**config.mk**
```make
export PLATFORM = asap7
export DESIGN_NAME = uart_rx_fifo
export DESIGN_NICKNAME = d
export VERILOG_FILES = /design/src/rtl/uart_rx_fifo_pkg.sv /design/src/rtl/uart_rx_fifo_sync_fifo.sv /design/src/rtl/uart_rx_fifo.sv
export SDC_FILE = /design/constraint.sdc
export NUM_CORES = 1
export LEC_CHECK = 0
export BUFFER_PORTS_ARGS = -buffer_cell BUFx2_ASAP7_75t_R
export CAP_MARGIN = 0
export CELL_PAD_IN_SITES_DETAIL_PLACEMENT = 2
export CELL_PAD_IN_SITES_GLOBAL_PLACEMENT = 2
export CORE_ASPECT_RATIO = 1.25
export CORE_UTILIZATION = 47
export CORNER = TC
export CTS_CLUSTER_SIZE = 10
export DETAILED_ROUTE_END_ITERATION = 6
export PLACE_DENSITY_LB_ADDON = 0.12
export SKIP_LAST_GASP = 1
export SLEW_MARGIN = 10
export SYNTH_ARGS = -nofsm -noshare
export SYNTH_HDL_FRONTEND = slang
export SYNTH_HIERARCHICAL = 1
export SYNTH_MINIMUM_KEEP_SIZE = 0
export SYNTH_SLANG_ARGS = --single-unit
```
**constraint.sdc**
```tcl
# times in ps, capacitances in fF
create_clock -name clk -period 790 [get_ports clk]
set_input_delay 118.5 -clock clk [delete_from_list [all_inputs] [get_ports clk]]
set_output_delay 118.5 -clock clk [all_outputs]
set_load 3 [all_outputs]
```
**src/rtl/uart_rx_fifo_pkg.sv**
```systemverilog
// ----------------------------------------------------------------------------
// uart_rx_fifo_pkg
// Shared constants for the UART receive path: parity mode codes, FSM state
// encodings and the baud-tick divider calculation.
// No ports (package).
// ----------------------------------------------------------------------------
package uart_rx_fifo_pkg;

    // Parity mode codes (value of the PARITY parameter)
    localparam int PARITY_NONE = 0;
    localparam int PARITY_ODD  = 1;
    localparam int PARITY_EVEN = 2;

    // Receiver FSM state encodings
    localparam int         ST_W          = 3;
    localparam logic [2:0] ST_IDLE       = 3'd0;
    localparam logic [2:0] ST_START      = 3'd1;
    localparam logic [2:0] ST_DATA       = 3'd2;
    localparam logic [2:0] ST_PARITY     = 3'd3;
    localparam logic [2:0] ST_STOP       = 3'd4;
    localparam logic [2:0] ST_BREAK_WAIT = 3'd5;

    // Clocks per oversample tick; integer truncation is intended.
    function automatic int calc_div(input int clk_freq, input int baud, input int oversample);
        return clk_freq / (baud * oversample);
    endfunction

endpackage

```
**src/rtl/uart_rx_fifo_sync_fifo.sv**
```systemverilog
// ----------------------------------------------------------------------------
// sync_fifo
// Single-clock first-word-fall-through FIFO. The head entry is always
// presented on o_rd_data; a pop advances it on the next clock edge.
// Ports:
//   clk        in   system clock
//   reset      in   asynchronous, active-low
//   i_wr_en    in   push i_wr_data (dropped when full unless a pop happens)
//   i_wr_data  in   WIDTH-bit write data
//   i_rd_en    in   pop head (ignored when empty)
//   o_rd_data  out  head entry
//   o_empty    out  no entries held
//   o_full     out  DEPTH entries held
// ----------------------------------------------------------------------------
module sync_fifo #(
    parameter int WIDTH = 8,
    parameter int DEPTH = 4
) (
    input  logic             clk,
    input  logic             reset,
    input  logic             i_wr_en,
    input  logic [WIDTH-1:0] i_wr_data,
    input  logic             i_rd_en,
    output logic [WIDTH-1:0] o_rd_data,
    output logic             o_empty,
    output logic             o_full
);

    localparam int AW = $clog2(DEPTH);

    logic [WIDTH-1:0] r_mem [DEPTH];
    logic [AW-1:0]    r_wr_ptr;
    logic [AW-1:0]    r_rd_ptr;
    logic [AW:0]      r_count;

    logic w_pop;
    logic w_push;

    assign o_empty = (r_count == '0);
    assign o_full  = (r_count == (AW+1)'(DEPTH));

    // A pop on an empty FIFO is ignored; a push into a full FIFO is only
    // accepted when a pop frees the slot in the same clock.
    assign w_pop  = i_rd_en & ~o_empty;
    assign w_push = i_wr_en & (~o_full | w_pop);

    always_ff @(posedge clk or negedge reset) begin
        if (!reset) begin
            for (int i = 0; i < DEPTH; i++) begin
                r_mem[i] <= '0;
            end
            r_wr_ptr <= '0;
            r_rd_ptr <= '0;
            r_count  <= '0;
        end else begin
            if (w_push) begin
                r_mem[r_wr_ptr] <= i_wr_data;
                r_wr_ptr        <= r_wr_ptr + 1'b1;
            end
            if (w_pop) begin
                r_rd_ptr <= r_rd_ptr + 1'b1;
            end
            case ({w_push, w_pop})
                2'b10:   r_count <= r_count + 1'b1;
                2'b01:   r_count <= r_count - 1'b1;
                default: r_count <= r_count;
            endcase
        end
    end

    assign o_rd_data = r_mem[r_rd_ptr];

endmodule

```
**src/rtl/uart_rx_fifo.sv**
```systemverilog
// ----------------------------------------------------------------------------
// uart_rx_fifo
// Oversampling UART receiver with configurable word/parity/stop format,
// error pulses and a FWFT receive FIFO for the host-command channel.
//
// State table
//   state       | meaning
//   ST_IDLE      | line idle, waiting for a synchronised 1->0 edge
//   ST_START     | validating start bit at its mid-point
//   ST_DATA      | sampling DATA_BITS data bits, LSB first
//   ST_PARITY    | sampling the parity bit
//   ST_STOP      | sampling STOP_BITS stop bits, deciding push/error
//   ST_BREAK_WAIT| framing error seen, waiting for line to return high
//
// Ports:
//   clk         in   system clock, rising edge
//   reset       in   asynchronous, active-low
//   rx          in   serial line, idle high, asynchronous to clk
//   rd_en       in   pop FIFO head (ignored when empty)
//   rd_data     out  FIFO head (first-word fall-through)
//   empty       out  FIFO holds no bytes
//   full        out  FIFO holds FIFO_DEPTH bytes
//   frame_err   out  1-clk pulse, a stop bit sampled 0
//   parity_err  out  1-clk pulse, parity mismatch with good stop bits
//   overrun     out  1-clk pulse, good byte dropped because FIFO full
// ----------------------------------------------------------------------------
module uart_rx_fifo
    import uart_rx_fifo_pkg::*;
#(
    parameter int CLK_FREQ   = 100_000_000,
    parameter int BAUD       = 19200,
    parameter int OVERSAMPLE = 16,
    parameter int DATA_BITS  = 8,
    parameter int PARITY     = 0,
    parameter int STOP_BITS  = 1,
    parameter int FIFO_DEPTH = 4
) (
    input  logic                 clk,
    input  logic                 reset,
    input  logic                 rx,
    input  logic                 rd_en,
    output logic [DATA_BITS-1:0] rd_data,
    output logic                 empty,
    output logic                 full,
    output logic                 frame_err,
    output logic                 parity_err,
    output logic                 overrun
);

    localparam int DIV = calc_div(CLK_FREQ, BAUD, OVERSAMPLE);
    localparam int TW  = (DIV > 1) ? $clog2(DIV) : 1;
    localparam int SW  = $clog2(OVERSAMPLE);

    localparam logic [TW-1:0] TICK_LAST = TW'(DIV - 1);
    localparam logic [SW-1:0] HALF_LAST = SW'(OVERSAMPLE / 2 - 1);
    localparam logic [SW-1:0] FULL_LAST = SW'(OVERSAMPLE - 1);
    localparam logic [3:0]    DATA_LAST = 4'(DATA_BITS - 1);
    localparam logic [3:0]    STOP_LAST = 4'(STOP_BITS - 1);

    logic                 r_sync1, r_sync2, r_sync3;
    logic [TW-1:0]        r_tick_cnt;
    logic [SW-1:0]        r_samp_cnt;
    logic [ST_W-1:0]      r_state;
    logic [3:0]           r_bit_cnt;
    logic [DATA_BITS-1:0] r_shift;
    logic                 r_par_bad;
    logic                 r_stop_bad;
    logic                 r_frame_err, r_parity_err, r_overrun;

    logic                 w_rx;
    logic                 w_fall;
    logic                 w_tick;
    logic                 w_samp_due;
    logic                 w_par_exp;
    logic                 w_last_stop;
    logic                 w_stop_fail;
    logic                 w_frame_fail;
    logic                 w_par_fail;
    logic                 w_push;
    logic                 w_overrun;
    logic                 w_full;
    logic [ST_W-1:0]      w_state_nxt;

    // r_sync3 only serves edge detection; sampling uses r_sync2.
    always_ff @(posedge clk or negedge reset) begin
        if (!reset) begin
            r_sync1 <= 1'b1;
            r_sync2 <= 1'b1;
            r_sync3 <= 1'b1;
        end else begin
            r_sync1 <= rx;
            r_sync2 <= r_sync1;
            r_sync3 <= r_sync2;
        end
    end

    assign w_rx   = r_sync2;
    assign w_fall = r_sync3 & ~r_sync2;

    always_ff @(posedge clk or negedge reset) begin
        if (!reset) begin
            r_tick_cnt <= '0;
        end else if (r_tick_cnt == TICK_LAST) begin
            r_tick_cnt <= '0;
        end else begin
            r_tick_cnt <= r_tick_cnt + 1'b1;
        end
    end

    assign w_tick = (r_tick_cnt == TICK_LAST);

    // Start bit is checked half a bit in; every later sample is one full
    // bit after the previous, which keeps all samples near mid-bit.
    assign w_samp_due = w_tick &
                        (r_samp_cnt == ((r_state == ST_START) ? HALF_LAST : FULL_LAST));

    always_ff @(posedge clk or negedge reset) begin
        if (!reset) begin
            r_samp_cnt <= '0;
        end else if (r_state == ST_IDLE) begin
            r_samp_cnt <= '0;
        end else if (w_tick) begin
            r_samp_cnt <= w_samp_due ? '0 : (r_samp_cnt + 1'b1);
        end
    end

    assign w_par_exp = (PARITY == PARITY_ODD) ? ~(^r_shift) : (^r_shift);

    assign w_last_stop  = (r_state == ST_STOP) & w_samp_due & (r_bit_cnt == STOP_LAST);
    assign w_stop_fail  = r_stop_bad | ~w_rx;
    assign w_frame_fail = w_last_stop & w_stop_fail;
    assign w_par_fail   = w_last_stop & ~w_stop_fail & r_par_bad;
    assign w_push       = w_last_stop & ~w_stop_fail & ~r_par_bad;
    // When full, a pop in the same clock makes room, so no overrun.
    assign w_overrun    = w_push & w_full & ~rd_en;

    always_comb begin
        w_state_nxt = r_state;
        case (r_state)
            ST_IDLE: begin
                if (w_fall) w_state_nxt = ST_START;
            end
            ST_START: begin
                if (w_samp_due) w_state_nxt = w_rx ? ST_IDLE : ST_DATA;
            end
            ST_DATA: begin
                if (w_samp_due && (r_bit_cnt == DATA_LAST)) begin
                    w_state_nxt = (PARITY != PARITY_NONE) ? ST_PARITY : ST_STOP;
                end
            end
            ST_PARITY: begin
                if (w_samp_due) w_state_nxt = ST_STOP;
            end
            ST_STOP: begin
                if (w_last_stop) w_state_nxt = w_stop_fail ? ST_BREAK_WAIT : ST_IDLE;
            end
            ST_BREAK_WAIT: begin
                if (w_rx) w_state_nxt = ST_IDLE;
            end
            default: w_state_nxt = ST_IDLE;
        endcase
    end

    always_ff @(posedge clk or negedge reset) begin
        if (!reset) begin
            r_state    <= ST_IDLE;
            r_bit_cnt  <= '0;
            r_shift    <= '0;
            r_par_bad  <= 1'b0;
            r_stop_bad <= 1'b0;
        end else begin
            r_state <= w_state_nxt;
            if (r_state == ST_IDLE) begin
                r_bit_cnt  <= '0;
                r_par_bad  <= 1'b0;
                r_stop_bad <= 1'b0;
            end else if (w_samp_due) begin
                case (r_state)
                    ST_DATA: begin
                        r_shift   <= {w_rx, r_shift[DATA_BITS-1:1]};
                        r_bit_cnt <= (r_bit_cnt == DATA_LAST) ? '0 : (r_bit_cnt + 1'b1);
                    end
                    ST_PARITY: begin
                        r_par_bad <= (w_rx != w_par_exp);
                    end
                    ST_STOP: begin
                        r_stop_bad <= w_stop_fail;
                        r_bit_cnt  <= r_bit_cnt + 1'b1;
                    end
                    default: ;
                endcase
            end
        end
    end

    always_ff @(posedge clk or negedge reset) begin
        if (!reset) begin
            r_frame_err  <= 1'b0;
            r_parity_err <= 1'b0;
            r_overrun    <= 1'b0;
        end else begin
            r_frame_err  <= w_frame_fail;
            r_parity_err <= w_par_fail;
            r_overrun    <= w_overrun;
        end
    end

    assign frame_err  = r_frame_err;
    assign parity_err = r_parity_err;
    assign overrun    = r_overrun;
    assign full       = w_full;

    sync_fifo #(
        .WIDTH (DATA_BITS),
        .DEPTH (FIFO_DEPTH)
    ) u_fifo (
        .clk       (clk),
        .reset     (reset),
        .i_wr_en   (w_push),
        .i_wr_data (r_shift),
        .i_rd_en   (rd_en),
        .o_rd_data (rd_data),
        .o_empty   (empty),
        .o_full    (w_full)
    );

endmodule
```
==> impl_metrics.env, run 1 <==
export IMPL_cts_hold_buf=0
export IMPL_postCtsResizedCells=0
export IMPL_cts_num_sinks=75
export IMPL_syn_to_final_growth_pct=11.4
export IMPL_cp_data_arrival_time_ps=600
export IMPL_finalHoldViolCount=0
export IMPL_mostFrequentLayoutCells="DFFASRHQNx1, TIEHIx1, INVx1, AO21x1, AND3x1"
export IMPL_total_power_w=0.000214
export IMPL_fin_nets=500
export IMPL_port_buffers=16
export IMPL_num_rows=46
export IMPL_startpoint_type="flip-flop"
export IMPL_placedCellCount=577
export IMPL_rsz0062_at_grt="no"
export IMPL_p_leak_nw=49.7
export IMPL_ys_warn_count=33
export IMPL_worst_setup_path_type="flip-flop to flip-flop"
export IMPL_pre_cts_slack_ps=243
export IMPL_status="finished clean"
export IMPL_grt_usage_pct=8.98
export IMPL_ir_drop_mv=1.41
export IMPL_cts_tree="built"
export IMPL_gp_congestion=0.540
export IMPL_htree_levels=3
export IMPL_crit_top_cell="INVx1"
export IMPL_cts_buffers=9
export IMPL_crit_path_top_delay_cell="DFFASRHQNx1"
export IMPL_grt_pass1_wl_mm=2.05
export IMPL_dieArea_sq_um=179
export IMPL_io_pins=17
export IMPL_post_cts_setup_buffer_count=0
export IMPL_worst_setup_path_end_kind="flip-flop"
export IMPL_fp_dieW_um=12.2
export IMPL_core_area_sq_um=125
export IMPL_finClkSkew_ps=5.20
export IMPL_finalSetupTns_ps=0
export IMPL_fin_crit_sh_pct=70.3
export IMPL_synth_seq_cells=75
export IMPL_path_depth=8
export IMPL_avgViaCountPerCell=6.72
export IMPL_crit_path_max_incr_delay_ps=112
export IMPL_wl_per_cell_um=2.12
export IMPL_ys_types=41
export IMPL_clockBufferDepth=2
export IMPL_period_needed_ps=556
export IMPL_post_route_util_pct=53.8
export IMPL_stdcell_count=592
export IMPL_clk_pin_slew_worst_paths_ps=25
export IMPL_relSlewSlack_pct=49.4
export IMPL_hold_class="flip-flop to flip-flop"
export IMPL_r2r_cells=8
export IMPL_final_antenna_net_count=0
export IMPL_fin_ws_ps=234
export IMPL_drtPass1Iterations=3
export IMPL_die_height_um=14.7
export IMPL_drtIter0Drc=84
export IMPL_hold_depth=1
export IMPL_netlist_area_sq_um=60.6
export IMPL_grt_pass1_vias=4027
export IMPL_worst_slew_pin_transition_ps=162
export IMPL_yosysSeqAreaShare_pct=46.9
export IMPL_crit_chain="INVx1, OR4x1, AND4x1, AND5x1, INVx1, OR3x1, NOR2x2, OA21x2"
export IMPL_worstPathRequired_ps=835
export IMPL_rrSetupSlack_ps=234
export IMPL_root_buffer="BUFx4"
export IMPL_path_max_fanout=16
export IMPL_dp_hpwl_um=941
export IMPL_grt_start_max_net_pins=49
export IMPL_clock_latency_ps=63
export IMPL_synth_avg_cell_area_sq_um=0.146
export IMPL_setup_viol=0
export IMPL_gr_total_overflow=0
export IMPL_n_antenna_cell=0
export IMPL_synthCells=414
export IMPL_start_util_pct=48.3
export IMPL_drt_wl_total_mm=1.25
export IMPL_fmax_mhz=1800
export IMPL_slew_viol_final=0
export IMPL_path_buf_inv=2
export IMPL_drive_above_1_share_pct=23.2
export IMPL_vias=3977
export IMPL_critical_path_top_delay_family="simple AND/OR/NAND/NOR gates"
export IMPL_p_per_area_nw_per_um2=3170
export IMPL_drc=0
export IMPL_cap_violations=0
report_power, final:
part	switching [W]	total, W	internal, W
Clock	0.0000365	0.0000718	0.0000352
Sequential	0.00000936	0.0000862	0.0000768
Combinational	0.0000339	0.0000558	0.0000219
layout make-up:
class                      count  area (sq um)
timing repair buffer          19          1.43
tie                           75          3.28
tap                           92          2.68
inverter                      52          2.35
multi-input combinational    264          27.7
sequential                    75          28.4
fill                         873          58.0
clock buffer                  14          1.55
clock inverter                 1        0.0729
final timing paths:
kind / startpoint / end
worst max-delay path: r_state[2] / u_fifo/r_mem[4]
worst min-delay path: r_sync1 / r_sync2
worst min register to register: r_sync1 / r_sync2
worst max register to register: r_state[2] / u_fifo/r_mem[4]
min in group asynchronous: reset / r_state[0]
max in group asynchronous: reset / r_sync2
through the flow:
step	cell area [sq um]	hold slack, ps
6_report	67.5	46.5
5_1_grt	67.5	47.7
4_1_cts	67.5	47.1
3_5_place_dp	65.8	47.7
3_3_place_gp	65.8	47.3
2_1_floorplan	63.8	46.6
cells in the mapped netlist:
cell type    count  area (sq um)
OA31x2           1         0.219
MAJx2            2         0.262
OA211x2         10          1.17
INVx4            1        0.0875
AO22x1           1         0.131
AND4x1           8         0.816
XOR2x2           4         0.642
AND2x4           2         0.292
AO21x2           6         0.612
NOR2x1          15          1.31
BUFx6f           1         0.146
AO31x2           1         0.233
AND5x2           1         0.292
BUFx12f          2         0.525
NAND2x1         15          1.31
AND4x2           1         0.117
TIEHIx1          2        0.0875
NAND3x1          2         0.321
OA21x2          23          2.35
OAI21x1          5         0.583
INVx2            2         0.117
XNOR2x2         14          2.25
OR3x1           20          1.75
OR4x1            8         0.816
AND2x2           8         0.700
AO32x1           2         0.233
NOR2x2           1         0.146
OR5x1            2         0.233
BUFx3            4         0.350
AOI21x1         21          2.45
DFFASRHQNx1     75          28.4
NOR3x1           1         0.160
AND5x1           5         0.583
AND3x1          29          2.54
INVx1           49          2.14
NAND2x2          1         0.146
AO21x1          48          4.20
OR4x2            1         0.117
BUFx2           14          1.02
AOI22x1          3         0.437
OR2x2            3         0.262
layer usage:
metal / track usage [%] / vias to the layer above / wire length, um
M1: - / 1513 / -
M2: 17.6 / 2296 / 432
M3: 21.6 / 144 / 741
M4: 1.58 / 24 / 55
M5: 2.30 / 0 / 24
M6: 0 / 0 / 0
M7: 0 / - / 0
cells by family (layout without fill, tap and decap cells):
logic type,Yosys count,after routing,synth area share [%]
buf+inv,73,86,7.24
simple gates,123,123,19.7
xor+xnor,18,18,4.77
flops,75,75,46.9
compound gates,121,121,20.8
fa+ha+maj,2,2,0.433
other cells,2,75,0.144
state kept, by name, summed over array words and instances (netlist names), 2 cells and up:
| register | flops |
|---|---|
| u_fifo/r_mem | 32 |
| r_tick_cnt | 9 |
| r_shift | 8 |
| r_bit_cnt | 4 |
| r_samp_cnt | 4 |
| r_state | 3 |
| u_fifo/r_count | 3 |
| u_fifo/r_rd_ptr | 2 |
| u_fifo/r_wr_ptr | 2 |
(Power assumes the default switching activity.)
==> run 2: changes to the inputs <==
--- a/config.mk
+++ b/config.mk
@@ -5,12 +5,13 @@
 export SDC_FILE = /design/constraint.sdc
 export NUM_CORES = 1
 export LEC_CHECK = 0
+export ABC_AREA = 1
 export BUFFER_PORTS_ARGS = -buffer_cell BUFx2_ASAP7_75t_R
 export CAP_MARGIN = 0
 export CELL_PAD_IN_SITES_DETAIL_PLACEMENT = 2
 export CELL_PAD_IN_SITES_GLOBAL_PLACEMENT = 2
 export CORE_ASPECT_RATIO = 1.25
-export CORE_UTILIZATION = 47
+export CORE_UTILIZATION = 39
 export CORNER = TC
 export CTS_CLUSTER_SIZE = 10
 export DETAILED_ROUTE_END_ITERATION = 6
==> constraint.sdc (replaced) <==
# times in ps, capacitances in fF
create_clock -name clk -period 470 [get_ports clk]
set_input_delay 70.5 -clock clk [delete_from_list [all_inputs] [get_ports clk]]
set_output_delay 70.5 -clock clk [all_outputs]
set_load 3 [all_outputs]
==> impl_metrics.env, run 2 <==
export IMPL_crit_path_max_incr_delay_ps=90
export IMPL_pwr_share_seq_pct=33.3
export IMPL_rrSetupSlack_ps=51
export IMPL_synthTopCellsByCount="DFFASRHQNx1, NOR2x1, AO21x1"
export IMPL_fin_hold_ws_ps=6.55
export IMPL_num_rows=51
export IMPL_grt_start_max_net_pins=48
export IMPL_yosysMostFrequentCell="DFFASRHQNx1"
export IMPL_core_area_sq_um=152
export IMPL_path_max_fanout=16
export IMPL_fin_crit_sh_pct=89.1
export IMPL_grt_pass1_vias=3823
export IMPL_worst_setup_path_type="flip-flop to flip-flop"
export IMPL_p_clk_share_pct=22.5
export IMPL_holdPathEnd="r_sync1"
export IMPL_drtIter0Drc=55
export IMPL_rsz0062_at_grt="no"
export IMPL_worst_slew_pin_transition_ps=233
export IMPL_largestRegisters="u_fifo/r_mem x32, r_tick_cnt x9, r_shift x8"
export IMPL_synth_avg_cell_area_sq_um=0.148
export IMPL_relSlewSlack_pct=27.0
export IMPL_status="finished clean"
export IMPL_port_buffers=16
export IMPL_cts_tree="built"
export IMPL_grt_usage_pct=6.86
export IMPL_crit_path_top_delay_cell="DFFASRHQNx1"
export IMPL_syn_to_final_growth_pct=14.2
export IMPL_startpoint_type="flip-flop"
export IMPL_p_per_area_nw_per_um2=8150
export IMPL_period_needed_ps=419
export IMPL_finalSetupTns_ps=0
export IMPL_internal_power_w=0.000332
export IMPL_fillers=985
export IMPL_regMostFlops="u_fifo/r_mem"
export IMPL_fp_dieW_um=13.1
export IMPL_timing_rr_end="u_fifo/r_mem[15]"
export IMPL_dp_hpwl_um=799
export IMPL_hold_class="input port to flip-flop"
export IMPL_synth_area_leaders="DFFASRHQNx1, NOR2x1, AO21x1, XOR2x2, AOI21x1"
export IMPL_ir_drop_mv=3.48
export IMPL_synth_seq_cells=75
export IMPL_cts_num_sinks=75
export IMPL_fmax_mhz=2390
export IMPL_crit_chain="INVx4, NAND3x2, XOR2x1, NAND3x2, OR3x1, NOR2x2, INVx1, AOI21x1, NAND3x1, BUFx3, NOR2x1, AOI21x1"
export IMPL_finalHoldViolCount=0
export IMPL_drive_above_1_share_pct=18.9
export IMPL_total_power_w=0.000558
export IMPL_fin_nets=504
export IMPL_drt_wl_total_mm=1.07
export IMPL_cp_data_arrival_time_ps=463
export IMPL_grt_pass1_wl_mm=1.82
export IMPL_synthCells=404
export IMPL_final_antenna_net_count=0
export IMPL_gp_congestion=0.534
export IMPL_htree_levels=3
export IMPL_netlist_area_sq_um=60.0
export IMPL_cap_violations=0
export IMPL_synthFlopType="DFFASRHQNx1"
export IMPL_gr_total_overflow=0
export IMPL_cts_buffers=9
export IMPL_yosysTopAreaCell="DFFASRHQNx1"
export IMPL_switchingPower_w=0.000226
export IMPL_cts_hold_buf=0
export IMPL_mostFrequentLayoutCells="DFFASRHQNx1, TIEHIx1, NOR2x1, AO21x1, INVx1"
export IMPL_r2r_cells=12
export IMPL_fin_ws_ps=51.0
export IMPL_post_cts_setup_buffer_count=0
export IMPL_setup_viol=0
export IMPL_switching_share_pct=40.6
export IMPL_start_util_pct=39.5
export IMPL_yosysSeqAreaShare_pct=47.4
export IMPL_n_antenna_cell=0
export IMPL_vias=3664
export IMPL_ys_types=35
export IMPL_r2r_start="r_state[0]"
export IMPL_worstPathRequired_ps=514
export IMPL_wl_per_cell_um=1.77
export IMPL_async_reset_ff_share_pct=100
export IMPL_comb_power_share_pct=44.3
export IMPL_clockBufferDepth=2
export IMPL_worst_setup_path_end_kind="flip-flop"
export IMPL_drc=0
export IMPL_postCtsResizedCells=0
export IMPL_die_height_um=15.9
export IMPL_hold_depth=1
export IMPL_dieArea_sq_um=208
export IMPL_clock_latency_ps=63
export IMPL_crit_start="r_state[0]"
export IMPL_finClkSkew_ps=4.89
export IMPL_avgViaCountPerCell=6.06
export IMPL_pre_cts_slack_ps=47.4
export IMPL_p_leak_nw=49.3
export IMPL_drtPass1Iterations=2
export IMPL_largest_reg_flops=32
export IMPL_slew_viol_final=0
export IMPL_post_route_util_pct=45.1
export IMPL_min_from="rx"
export IMPL_root_buffer="BUFx4"
export IMPL_io_pins=17
export IMPL_yosys_area_top_type_share_pct=47.4
export IMPL_ys_warn_count=33
export IMPL_clk_pin_slew_worst_paths_ps=23
run 2: cell types whose count changed after synthesis, sizes merged, moves of 12 or more:
cell / previous run / this run
XNOR2: 14 / 2
AND3: 29 / 12
OA21: 23 / 5
BUF: 21 / 9
NOR2: 16 / 68
NAND2: 16 / 30
OR3: 20 / 8
XOR2: 4 / 18
run 2: logic make-up (layout without fill, tap and decap cells):
family,after synthesis,after routing,synth area share [%]
simple gates,148,148,24.7
compound gates,102,102,17.0
flops,75,75,47.4
buf+inv,57,83,5.35
xor+xnor,20,20,5.37
other cells,2,75,0.146
run 2: worst max-delay path: cells and delay by family (launching register included):
kind,cells,cell delay (ps)
and+or+nand+nor,6,146
DFF,1,90
buffers and inverters,3,78
AOI/OAI and AO/OA,2,45
xor gates and xnor gates,1,32
run 2: layout make-up:
cell class / instances / area [sq um] / share of cell area (%)
clock inverters: 1 / 0.0729 / 0.106
multi-input cells: 270 / 28.3 / 41.3
repair buffers: 21 / 1.66 / 2.43
flip-flops and latches: 75 / 28.4 / 41.5
well taps: 102 / 2.97 / 4.34
tie cells: 75 / 3.28 / 4.79
inverters: 48 / 2.23 / 3.26
clock buffers: 13 / 1.57 / 2.30
run 2: power groups by stage:
stage | Clock [W] | Combinational [W] | Sequential, W
2_1_floorplan | 0 | 0.000205 | 0.000190
3_3_place_gp | 0 | 0.000248 | 0.000190
3_5_place_dp | 0 | 0.000250 | 0.000191
4_1_cts | 0.000128 | 0.000251 | 0.000186
5_1_grt | 0.000134 | 0.000262 | 0.000187
6_report | 0.000125 | 0.000247 | 0.000186
run 2: worst max path at each step:
stage | to | slack, ps | cells past startpoint
floorplan | u_fifo/r_mem[13] | 58 | 12
global placement | u_fifo/r_mem[14] | 57 | 12
detailed placement | u_fifo/r_mem[13] | 47 | 12
CTS | u_fifo/r_mem[13] | 49 | 12
global route | u_fifo/r_mem[8] | 28 | 12
finish | u_fifo/r_mem[15] | 51 | 12
run 2: stage by stage:
| stage | cells | area (sq um) |
|---|---|---|
| after global routing | 605 | 68.5 |
| after CTS | 605 | 68.5 |
| after global placement | 591 | 66.8 |
| final | 605 | 68.5 |
| after detailed placement | 591 | 66.8 |
| after floorplan | 477 | 63.2 |
run 2: metal layers:
metal	vias up	wire [um]	GRT usage, %
M1	1411	-	-
M3	76	619	15.9
M2	2155	390	13.9
M7	-	0	0
M6	0	0	0
M5	0	23	1.94
M4	22	37	1.43
==> run 3: changes to the inputs <==
--- a/config.mk
+++ b/config.mk
@@ -11,8 +11,9 @@
 export CELL_PAD_IN_SITES_DETAIL_PLACEMENT = 2
 export CELL_PAD_IN_SITES_GLOBAL_PLACEMENT = 2
 export CORE_ASPECT_RATIO = 1.25
-export CORE_UTILIZATION = 39
+export CORE_UTILIZATION = 40
 export CORNER = TC
+export CTS_BUF_LIST = BUFx8_ASAP7_75t_R
 export CTS_CLUSTER_SIZE = 10
 export DETAILED_ROUTE_END_ITERATION = 6
 export PLACE_DENSITY_LB_ADDON = 0.12
==> impl_metrics.env, run 3 (synthesized netlist as in run 2, its figures left out) <==
export IMPL_largest_reg_flops=32
export IMPL_syn_to_final_growth_pct=15.1
export IMPL_gp_congestion=0.514
export IMPL_clock_latency_ps=54
export IMPL_drive_above_1_share_pct=19.0
export IMPL_drt_wl_total_mm=1.11
export IMPL_cts_num_sinks=75
export IMPL_grt_pass1_vias=3785
export IMPL_cts_tree="built"
export IMPL_num_rows=50
export IMPL_relSlewSlack_pct=29.6
export IMPL_rsz0062_at_grt="no"
export IMPL_cts_hold_buf=0
export IMPL_startpoint_type="flip-flop"
export IMPL_p_leak_nw=50.2
export IMPL_p_per_area_nw_per_um2=8510
export IMPL_final_antenna_net_count=0
export IMPL_clk_pin_slew_worst_paths_ps=16
export IMPL_hold_depth=1
export IMPL_start_util_pct=40.7
export IMPL_holdPathEnd="r_sync1"
export IMPL_grt_pass1_wl_mm=1.83
export IMPL_finalSetupTns_ps=0
export IMPL_fp_dieW_um=13.0
export IMPL_die_height_um=15.7
export IMPL_core_area_sq_um=147
export IMPL_fmax_mhz=2420
export IMPL_period_needed_ps=414
export IMPL_worst_setup_path_end_kind="flip-flop"
export IMPL_r2r_start="r_state[1]"
export IMPL_finalHoldViolCount=0
export IMPL_worst_setup_path_type="flip-flop to flip-flop"
export IMPL_min_from="rx"
export IMPL_timing_rr_end="u_fifo/r_mem[31]"
export IMPL_cp_data_arrival_time_ps=447
export IMPL_rrSetupSlack_ps=56
export IMPL_dieArea_sq_um=203
export IMPL_drc=0
export IMPL_avgViaCountPerCell=6.11
export IMPL_worstPathRequired_ps=503
export IMPL_port_buffers=16
export IMPL_ir_drop_mv=4.03
export IMPL_root_buffer="BUFx8"
export IMPL_vias=3698
export IMPL_fin_nets=504
export IMPL_io_pins=17
export IMPL_drtPass1Iterations=2
export IMPL_worst_slew_pin_transition_ps=225
export IMPL_post_cts_setup_buffer_count=0
export IMPL_setup_viol=0
export IMPL_fin_crit_sh_pct=88.0
export IMPL_cts_buffers=9
export IMPL_hold_class="input port to flip-flop"
export IMPL_dp_hpwl_um=813
export IMPL_postCtsResizedCells=0
export IMPL_drtIter0Drc=32
export IMPL_n_antenna_cell=0
export IMPL_post_route_util_pct=46.9
export IMPL_grt_start_max_net_pins=48
export IMPL_r2r_cells=11
export IMPL_largestRegisters="u_fifo/r_mem x32, r_tick_cnt x9, r_shift x8"
export IMPL_regMostFlops="u_fifo/r_mem"
export IMPL_grt_usage_pct=7.06
export IMPL_mostFrequentLayoutCells="DFFASRHQNx1, TIEHIx1, NOR2x1, AO21x1, INVx1"
export IMPL_finClkSkew_ps=3.67
export IMPL_gr_total_overflow=0
export IMPL_path_max_fanout=16
export IMPL_status="finished clean"
export IMPL_clockBufferDepth=2
export IMPL_htree_levels=3
export IMPL_cap_violations=0
export IMPL_wl_per_cell_um=1.83
export IMPL_slew_viol_final=0
==> run 3: cell count changes in the layout (fill, tap and decap cells not counted) <==
cell | before | now
BUFx10 | 2 | 0
BUFx8 | 1 | 11
BUFx2 | 17 | 16
INVx3 | 1 | 2
BUFx4 | 9 | 0
INVx4 | 2 | 3
INVx2 | 3 | 4
INVx1 | 43 | 44
==> run 3: cell type report <==
cell class,count,area (sq um)
inverters,48,2.23
well taps,100,2.92
flip-flops and latches,75,28.4
clock buffers,11,1.92
repair buffers,21,1.66
clock inverters,5,0.335
multi-input cells,270,28.3
fillers,949,78.2
tie cells,75,3.28
==> run 3: critical path: stages, from the launching register on <==
cell,delay (ps)
DFFASRHQNx1,86
NAND3x2,39
XOR2x1,21
NAND3x2,36
OR3x1,34
NOR2x2,18
INVx1,14
AOI21x1,30
NAND3x1,24
BUFx3,44
NOR2x1,21
AOI21x1,16
==> run 3: through the flow <==
stage	hold WS [ps]	setup WS, ps	instances	cell area (sq um)	power [W]
global placement	47.6	61.4	589	66.8	0.000439
detailed placement	47.6	54.3	589	66.8	0.000441
finish	16.8	56.2	605	69.0	0.000588
floorplan	43.8	57.8	477	63.2	0.000396
global route	15.0	36.0	605	69.0	0.000611
CTS	16.8	56.7	605	69.0	0.000594
==> run 3: worst max path at each step <==
stage                     startpoint                to  slack (ps)  cells after the start
after global routing      r_state[1]  u_fifo/r_mem[30]          36                     11
after global placement    r_state[1]  u_fifo/r_mem[30]          61                     11
after CTS                 r_state[1]  u_fifo/r_mem[28]          57                     11
after detailed placement  r_state[2]  u_fifo/r_mem[30]          54                     11
final                     r_state[1]  u_fifo/r_mem[31]          56                     11
after floorplan           r_state[0]  u_fifo/r_mem[13]          58                     12
==> run 3: routing by layer <==
metal / wire, um / vias up / global-route usage (%)
M1: - / 1413 / -
M2: 417 / 2160 / 14.4
M3: 625 / 104 / 16.2
M4: 43 / 21 / 1.49
M5: 22 / 0 / 1.80
M6: 0 / 0 / 0
M7: 0 / - / 0
==> run 3: power by group <==
part,internal [W],switching (W)
logic,0.000103,0.000141
registers,0.000167,0.0000240
clock network,0.0000827,0.0000695
total,0.000353,0.000235
